$ cat src/rtl/vedic12_pp_combiner.sv
// Sequential combiner for the four 6x6 Vedic partial products of a 12x12 multiply.
// One shared 2N-bit carry-lookahead adder accumulates the aligned terms over three cycles.
module vedic12_pp_combiner #(
   parameter int unsigned N = 12
) (
   input  logic             clk,
   input  logic             rst_n,
   input  logic             in_valid,
   output logic             in_ready,
   input  logic [N-1:0]     pp_ll,
   input  logic [N-1:0]     pp_hl,
   input  logic [N-1:0]     pp_lh,
   input  logic [N-1:0]     pp_hh,
   output logic             out_valid,
   input  logic             out_ready,
   output logic [2*N-1:0]   product,
   output logic             ovf
);

   localparam int unsigned W = 2 * N;
   localparam int unsigned H = N / 2;

   typedef enum logic [2:0] {IDLE, ADD1, ADD2, ADD3, DONE} state_t;

   state_t         state_q, state_d;
   logic [W-1:0]   acc_q, acc_d;
   logic [N-1:0]   hl_q, hl_d;
   logic [N-1:0]   lh_q, lh_d;
   logic [N-1:0]   hh_q, hh_d;
   logic           ovf_q, ovf_d;

   logic [W-1:0]   addend;
   logic [W-1:0]   sum;
   logic           cout;

   always_comb begin
      addend = '0;
      case (state_q)
         ADD1:    addend = {{N{1'b0}}, hl_q} << H;
         ADD2:    addend = {{N{1'b0}}, lh_q} << H;
         ADD3:    addend = {hh_q, {N{1'b0}}};
         default: addend = '0;
      endcase
   end

   // 4-bit lookahead blocks chained on block generate/propagate; W is a multiple of 4 since N is even.
   always_comb begin : cla
      logic [W-1:0] g;
      logic [W-1:0] p;
      logic [W:0]   c;
      g = acc_q & addend;
      p = acc_q ^ addend;
      c = '0;
      for (int unsigned grp = 0; grp < W / 4; grp++) begin
         c[4*grp+1] = g[4*grp] | (p[4*grp] & c[4*grp]);
         c[4*grp+2] = g[4*grp+1] | (p[4*grp+1] & g[4*grp])
                    | (p[4*grp+1] & p[4*grp] & c[4*grp]);
         c[4*grp+3] = g[4*grp+2] | (p[4*grp+2] & g[4*grp+1])
                    | (p[4*grp+2] & p[4*grp+1] & g[4*grp])
                    | (p[4*grp+2] & p[4*grp+1] & p[4*grp] & c[4*grp]);
         c[4*grp+4] = (g[4*grp+3] | (p[4*grp+3] & g[4*grp+2])
                    | (p[4*grp+3] & p[4*grp+2] & g[4*grp+1])
                    | (p[4*grp+3] & p[4*grp+2] & p[4*grp+1] & g[4*grp]))
                    | ((&p[4*grp +: 4]) & c[4*grp]);
      end
      sum  = p ^ c[W-1:0];
      cout = c[W];
   end

   always_comb begin
      state_d = state_q;
      acc_d   = acc_q;
      hl_d    = hl_q;
      lh_d    = lh_q;
      hh_d    = hh_q;
      ovf_d   = ovf_q;
      case (state_q)
         IDLE: begin
            if (in_valid) begin
               hl_d    = pp_hl;
               lh_d    = pp_lh;
               hh_d    = pp_hh;
               acc_d   = {{N{1'b0}}, pp_ll};
               ovf_d   = 1'b0;
               state_d = ADD1;
            end
         end
         ADD1: begin
            acc_d   = sum;
            ovf_d   = ovf_q | cout;
            state_d = ADD2;
         end
         ADD2: begin
            acc_d   = sum;
            ovf_d   = ovf_q | cout;
            state_d = ADD3;
         end
         ADD3: begin
            acc_d   = sum;
            ovf_d   = ovf_q | cout;
            state_d = DONE;
         end
         DONE: begin
            if (out_ready) state_d = IDLE;
         end
         default: state_d = IDLE;
      endcase
   end

   always_ff @(posedge clk) begin
      if (!rst_n) begin
         state_q <= IDLE;
         acc_q   <= '0;
         hl_q    <= '0;
         lh_q    <= '0;
         hh_q    <= '0;
         ovf_q   <= 1'b0;
      end else begin
         state_q <= state_d;
         acc_q   <= acc_d;
         hl_q    <= hl_d;
         lh_q    <= lh_d;
         hh_q    <= hh_d;
         ovf_q   <= ovf_d;
      end
   end

   assign in_ready  = (state_q == IDLE);
   assign out_valid = (state_q == DONE);
   assign product   = acc_q;
   assign ovf       = ovf_q;

endmodule

$ cat config.mk
export PLATFORM = ihp-sg13g2
export DESIGN_NAME = vedic12_pp_combiner
export DESIGN_NICKNAME = d
export VERILOG_FILES = /design/src/rtl/vedic12_pp_combiner.sv
export SDC_FILE = /design/constraint.sdc
export NUM_CORES = 1
export LEC_CHECK = 0
export BUFFER_PORTS_ARGS = -buffer_cell sg13g2_buf_2
export CORE_UTILIZATION = 52
export DETAILED_ROUTE_END_ITERATION = 8
export GPL_TIMING_DRIVEN = 0
export PLACE_DENSITY = 0.89
export SLEW_MARGIN = 30
export SYNTH_ARGS = -nofsm -noshare
export SYNTH_HDL_FRONTEND = slang
export SYNTH_SLANG_ARGS = --single-unit
export TNS_END_PERCENT = 50
$ cat constraint.sdc
create_clock -name clk -period 2 [get_ports clk]
set_input_delay 0.1 -clock clk [delete_from_list [all_inputs] [get_ports clk]]
set_output_delay 0.1 -clock clk [all_outputs]
set_load 0.01 [all_outputs]
* After elaboration in Yosys (flattened, before gate mapping)
Cells that the tools add are included.
** Operators by class
- Equal/unequal tests :: 6
- Multiplexer cells :: 8
- Bitwise logic cells :: 144
- Reductions and logical operators :: 11
** Operators with widths (number)
- $and 1x1->1 :: 84
- $pmux 24 s3 :: 1
- $or 1x1->1 :: 57
- $pmux 24 s2 :: 1
- $xor 24x24->24 :: 2
- $and 24x24->24 :: 1
- $mux 24 :: 1
- $reduce_and 4->1 :: 5
- $pmux 3 s5 :: 1
- $eq 3x2->1 const B :: 2
- $mux 3 :: 2
- $reduce_and 2->1 :: 3
- $eq 3x1->1 const B :: 1
- $eq 3x3->1 const B :: 1
- $logic_not 3->1 :: 1
- $reduce_or 3->1 :: 1
- $ne 2x1->1 const B :: 1
- $ne 2x2->1 const B :: 1
- $pmux 1 s2 :: 1
- $reduce_bool 2->1 :: 1
- $mux 1 :: 1
** Word-level totals
- Bits in registers :: 64
- Input port bits :: 52
- Output and inout bits :: 27
- Word-level logic and storage cells :: 175

* Depth between registers and ports, before layout
- Depth after elaboration :: 19
- Gate-level depth with buffers :: 15
- Gate-level depth less buffers :: 11

* Worst setup path after synthesis
OpenSTA, ideal clock, no wires.
- Kind :: reg2reg
- From :: register state_q[1]
- To :: register acc_q[19] (netlist: product[19])
- Library setup time :: 0.129 ns
- Arrival time :: 1.820 ns
- Path slack :: 0.050 ns
- Stages on the path, launching flop included :: 16
- Clock period less this slack :: 1.950 ns
- Path through :: dfrbpq_1 buf_16 buf_16 mux2_1 a22oi_1 buf_1 nand2_1 nor4_1 a22oi_1 nor4_1 or4_1 buf_2 mux2_1 nor4_2 a21oi_1 nor3_1
** Between the ends
- Cells in the longest elaborated chain, start to end :: 16
** Ends and longest elaborated chain
- start: declaration :: line 25 : state_t state_q, state_d;
- start signal: assignment :: line 119 : state_q <= state_d;
- $eq 3x2->1 or $eq 3x1->1 (tied branches) :: line 38, 77
- $pmux 24 s3 :: line 38 : case (state_q)
- $xor 24x24->24 or $and 24x24->24 (tied branches) :: line 52, 51
- $and 1x1->1, on equally long branches :: line 61, 62, 63
- $or 1x1->1 (tied with other cells) :: line 61 : c[4*grp+4] = (g[4*grp+3] | (p[4*grp+3] & g[4*grp+2])
- $or 1x1->1 or $and 1x1->1 (tied branches) :: line 62, 63
- $or 1x1->1 :: line 63 : | (p[4*grp+3] & p[4*grp+2] & p[4*grp+1] & g[4*grp]))
- $or 1x1->1 :: line 64 : | ((&p[4*grp +: 4]) & c[4*grp]);
- $and 1x1->1 :: line 64
- $or 1x1->1 :: line 64
- $and 1x1->1 :: line 64
- $or 1x1->1 :: line 64
- $and 1x1->1 :: line 60 : | (p[4*grp+2] & p[4*grp+1] & p[4*grp] & c[4*grp]);
- $or 1x1->1 :: line 60
- $xor 24x24->24 :: line 66 : sum = p ^ c[W-1:0];
- $pmux 24 s2 :: line 77 : case (state_q)
- end signal: assignment :: line 113 : acc_q <= '0;
- end signal: assignment :: line 120 : acc_q <= acc_d;
- end: declaration :: line 26 : logic [W-1:0] acc_q, acc_d;
Several ways; a longest one is shown, not always the timed one.
A chain may end at the register's enable or synchronous reset.

* Worst setup path after layout
- From :: register state_q[1]
- To :: register acc_q[23] (netlist: product[23])
** Between the ends
- Cells in the longest elaborated chain, start to end :: 18
** Ends and longest elaborated chain (line)
- $eq 3x2->1 or $eq 3x1->1 (tied branches) :: 38, 77
- $pmux 24 s3 :: 38
- $xor 24x24->24 or $and 24x24->24 (tied branches) :: 52, 51
- $and 1x1->1, on equally long branches :: 61, 62, 63
- $or 1x1->1 (tied with other cells) :: 61
- $or 1x1->1 or $and 1x1->1 (tied branches) :: 62, 63
- $or 1x1->1 :: 63
- $or 1x1->1 :: 64
- (+2 left out)
- $and 1x1->1 :: 64
- $or 1x1->1 :: 64
- $and 1x1->1 :: 64
- $or 1x1->1 :: 64
- $and 1x1->1 :: 60
- $or 1x1->1 :: 60
- $xor 24x24->24 :: 66
- $pmux 24 s2 :: 77
Several ways; a longest one is shown, not always the timed one.

==> results.md <==
- Global-route wire length before repair: roughly 39000 um
- I/O pin count: 79
- Crit. End Element: flop
- Critical path type: flop to flop
- Row Count: 32
- Metal4 routed wirelength: 5560 um
- Number of unique standard cell types used by synthesis: 33
- Standard cell with the maximum stage delay on the critical path: sg13g2_dfrbpq_2
- Maximum number of pins on one net before global-route repair: 17
- Worst clock skew: between 0.009 and 0.01 ns
- Hold Vio Cnt, Final: 0
- Total leakage power: 0.331 uW
- Violated checks: max-fanout violations, negative setup slack
- Root Buffer Master: sg13g2_buf_4
- Number of setup violations in the final report: 15
- Critical Path AT: about 2.7 ns
- Highest clock rate: between 300 and 400 MHz
- Kind of path behind the tightest hold check: primary input to flop
- Number of buffers inserted by port buffering: 77
- Post-Route WL: 27300 um
- CTS sink cnt: 64
- Max-fanout violation count: 1
- First-pass DRT Iterations: 5
- Final worst-path cycle share: 126%
- DRC marker count from the first detailed-route iteration: around 940
- Via count of the first global-routing pass: around 5500
- Pre-CTS setup slack: -0.544 ns
- RePlAce Congestion: ~0.52
- Insertion delay to the later sink of the worst-skew pair: about 0.34 ns
- Area of the placeable core: between 10000 and 15000 sq um
- Main flop type after synthesis: sg13g2_dfrbpq_1
- Per-instance average area after synthesis: 14.0 sq um
- Estimated wirelength of the detail-placed design: 15600 um
- Initial antenna violation count: 0
- Ordered cell list for the critical path: buf_16 -> buf_16 -> buf_8 -> mux2_1 -> nand2_1 -> nand3_1 -> nand4_1 -> a22oi_1 -> buf_4 -> buf_1 -> or4_1 -> nand3_1 -> a21oi_2 -> buf_1 -> a22oi_1 -> nand3b_1 -> a21o_1
- Final net count: approximately 930
- Final std cell area, no fill: around 11000 sq um
- Maximum clock path buffer count: 2
- Least-Margin Pin Slew: ~0.43 ns
- Number of clock buffers inserted by TritonCTS: 17
- Worst-case reg-to-reg path depth: 17
- Cell Pwr Density: ~310 nW/um^2
- Post-synthesis instance total: roughly 570
- Sum of buffers and inverters on the critical path: 6
- Clock tree from TritonCTS: done
- Metal2 wire length: around 12000 um
- Max-capacitance violation count: 0
- Worst EP required: around 2.2 ns
- CTS HTree Levels: 4
- Post-detailed-route wirelength per cell: about 31 um
- Multi-input combinational cell area: about 4300 sq um
- Startpoint type of the worst setup path: flop
- Residual overflow from global routing: 0
- Outcome: finished, violations left
- Stage delay of the slowest cell on the critical path: about 0.24 ns
- Worst slew margin relative to its limit: a little over 80%
- Critical-path maximum fanout: 6
- Reg2Reg Launch Point: state_q[1]$_SDFFE_PN0P_
- Endpoint of the lowest-slack register-to-register path: product[23]$_SDFFE_PN0P_
- Number of diodes: 0
- Fraction of final layout cells sized beyond drive strength 1: about a fifth
- Unrepaired setup endpoints after global routing: true
- Post-layout min period: about 2.5 ns
- Aggregate global-route resource usage: between 10% and 20%
- Initial Utilization: a little over half
- Top delay family on crit path: simple AND/OR/NAND/NOR gates
- Worst setup startpoint: state_q[1]$_SDFFE_PN0P_
- Remaining DRCs: 0
- Total area of sequential cells: 3140 sq um
- CTS clock-pin slew for the worst setup and hold paths: 0.04 ns
- Critical path capture point: product[23]$_SDFFE_PN0P_
- Max-slew violation count: 0
- Via count: between 6000 and 7000
- Internal reg-to-reg setup slack: -0.52 ns
- Fraction of the yosys area taken by sequential cells: between 30 and 40%
- Maximum vdd drop: between 5000 and 6000 uV
- Placed Area: 9360 sq um
- Filler Cell Count: approximately 560
- Post-layout worst setup margin: -0.519 ns
- Chip width: approximately 160 um
- Count of synthesis-stage warnings from yosys: 1
- Die Outline Area: 25100 sq um
- Number of vias per cell: roughly 7.2
- Routed Antenna Nets: 0
- Relative area change from synthesis to final layout: 42.0%
- Syn Std Cell Area: between 7000 and 8000 sq um
- Height of the die: 159 um
- Crit. path cell count: 17
- Total Metal3 wirelength after detailed routing: approximately 9500 um
- Number of register bits inferred by synthesis: 64
- Tap cells: 0
-- cell type report --
cell class / count / area share [%]
repair buffers: 231 / 21.2
flip-flops and latches: 64 / 27.9
tie cells: 64 / 4.12
inverters: 24 / 1.16
clock buffers: 17 / 3.48
plain buffers: 44 / 4.03
multi-input cells: 430 / 38.2
-- stage by stage --
stage | utilization (%) | total power (uW) | TNS, ns | std cells | hold WS [ns]
floorplan | - | 2180 | 0 | 630 | 0.209
global placement | 61.2 | 2320 | -0.715 | 707 | 0.276
detailed placement | 63.0 | 2370 | -11.37 | 744 | 0.279
CTS | 74.3 | 3450 | -1.17 | 858 | 0.00478
global route | 75.8 | 3640 | -6.23 | 874 | 0.0222
finish | 75.8 | 3540 | -4.56 | 874 | 0.0442
-- cells in the final DEF, fill, tap and decap left out, types with 8 or more instances in the layout --
cell and n:
sg13g2_a21o_1 13, sg13g2_a21oi_1 70, sg13g2_a21oi_2 9, sg13g2_a221oi_1 12, sg13g2_a22oi_1 18, sg13g2_buf_1 119
sg13g2_buf_2 96, sg13g2_buf_4 8, sg13g2_buf_8 23, sg13g2_dfrbpq_1 61, sg13g2_dlygate4sd3_1 43, sg13g2_inv_1 24
sg13g2_mux2_1 9, sg13g2_nand2_1 67, sg13g2_nand2_2 9, sg13g2_nand2b_1 10, sg13g2_nand3_1 62, sg13g2_nand3b_1 14
sg13g2_nor2_1 28, sg13g2_nor2b_1 11, sg13g2_nor3_1 12, sg13g2_o21ai_1 31, sg13g2_tiehi 64
-- Yosys cell counts (2+ instances only) --
| cell type | count | share of area (%) |
|---|---|---|
| sg13g2_and2_1 | 7 | 0.80 |
| sg13g2_mux2_1 | 9 | 2.1 |
| sg13g2_or4_1 | 3 | 0.55 |
| sg13g2_nor4_1 | 6 | 0.82 |
| sg13g2_a22oi_1 | 18 | 2.5 |
| sg13g2_a21o_1 | 13 | 2.1 |
| sg13g2_buf_1 | 37 | 3.4 |
| sg13g2_xnor2_1 | 5 | 0.91 |
| sg13g2_nor2b_1 | 12 | 1.4 |
| sg13g2_a21oi_1 | 75 | 8.6 |
| sg13g2_a21oi_2 | 4 | 0.73 |
| sg13g2_nor3_1 | 17 | 1.9 |
| sg13g2_inv_1 | 24 | 1.6 |
| sg13g2_dfrbpq_1 | 64 | 40 |
| sg13g2_nor2b_2 | 4 | 0.64 |
| sg13g2_xor2_1 | 7 | 1.3 |
| sg13g2_o21ai_1 | 31 | 3.5 |
| sg13g2_nand3b_1 | 14 | 2.2 |
| sg13g2_buf_16 | 2 | 1.1 |
| sg13g2_buf_2 | 2 | 0.23 |
| sg13g2_and4_1 | 3 | 0.55 |
| sg13g2_nand3_1 | 62 | 7.1 |
| sg13g2_or2_1 | 2 | 0.23 |
| sg13g2_nand4_1 | 4 | 0.55 |
| sg13g2_buf_4 | 3 | 0.55 |
| sg13g2_buf_8 | 4 | 1.2 |
| sg13g2_nand2_1 | 75 | 6.9 |
| sg13g2_nand2b_1 | 10 | 1.1 |
| sg13g2_a221oi_1 | 12 | 2.2 |
| sg13g2_nor2_1 | 35 | 3.2 |
-- power breakdown --
part	internal [uW]	switching, uW	total, uW
logic	295	363	658
registers	1840	49.4	1890
clock network	603	394	998
total	2740	807	3540
-- repair_timing --
| action | 4_1_cts | 5_1_grt |
|---|---|---|
| hold endpoints to repair | 42 | 0 |
| hold buffers | 43 | 0 |
| setup buffers | 60 | 31 |
| gates resized for setup | 43 | 25 |
| endpoints found under the setup margin | 56 | 53 |
| pin swaps | 28 | 39 |
-- flip-flops by register name, indices dropped and copies added (netlist names) --
| name | count |
|---|---|
| hh_q | 12 |
| hl_q | 12 |
| lh_q | 12 |
| ovf | 1 |
| product | 24 |
| state_q | 3 |
-- worst register-to-register path, stage delays in order, from the launching register on --
cell	delay (ns)
sg13g2_dfrbpq_2	0.24
sg13g2_buf_16	0.10
sg13g2_buf_16	0.07
sg13g2_buf_8	0.08
sg13g2_mux2_1	0.15
sg13g2_nand2_1	0.17
sg13g2_nand3_1	0.14
sg13g2_nand4_1	0.18
sg13g2_a22oi_1	0.13
sg13g2_buf_4	0.13
sg13g2_buf_1	0.07
sg13g2_or4_1	0.15
sg13g2_nand3_1	0.19
sg13g2_a21oi_2	0.18
sg13g2_buf_1	0.11
sg13g2_a22oi_1	0.07
sg13g2_nand3b_1	0.12
sg13g2_a21o_1	0.13
-- cells by family (layout without fill, tap and decap cells) --
group / count (synthesis) / in the layout / synth area share (%)
other: 1 / 64 / 0.0915
muxes: 9 / 9 / 2.06
xor gates and xnor gates: 12 / 12 / 2.20
and+or+nand+nor: 256 / 256 / 28.4
DFF: 64 / 64 / 39.5
AOI/OAI and AO/OA: 153 / 153 / 19.6
buffers and inverters: 72 / 316 / 8.14
-- worst min-delay path by stage --
stage | from | end | slack, ns | depth (start not counted)
after floorplan | pp_hl[4] | hl_q[4]$_SDFFE_PN0P_ | 0.21 | 2
after global placement | pp_ll[0] | product[0]$_SDFFE_PN0P_ | 0.28 | 3
after detailed placement | pp_hl[8] | hl_q[8]$_SDFFE_PN0P_ | 0.28 | 3
after CTS | out_ready | state_q[2]$_SDFFE_PN0P_ | 0.005 | 3
after global routing | rst_n | product[18]$_SDFFE_PN0P_ | 0.02 | 4
final | rst_n | product[18]$_SDFFE_PN0P_ | 0.04 | 4
-- per-layer routing --
layer	global-route usage (%)	share of wire [%]	vias up
Metal5	0	0.74	-
Metal4	3.96	20	56
Metal3	16.8	35	772
Metal2	36.5	44	2853
Metal1	-	-	2594
Power figures use the tool's default switching activity.
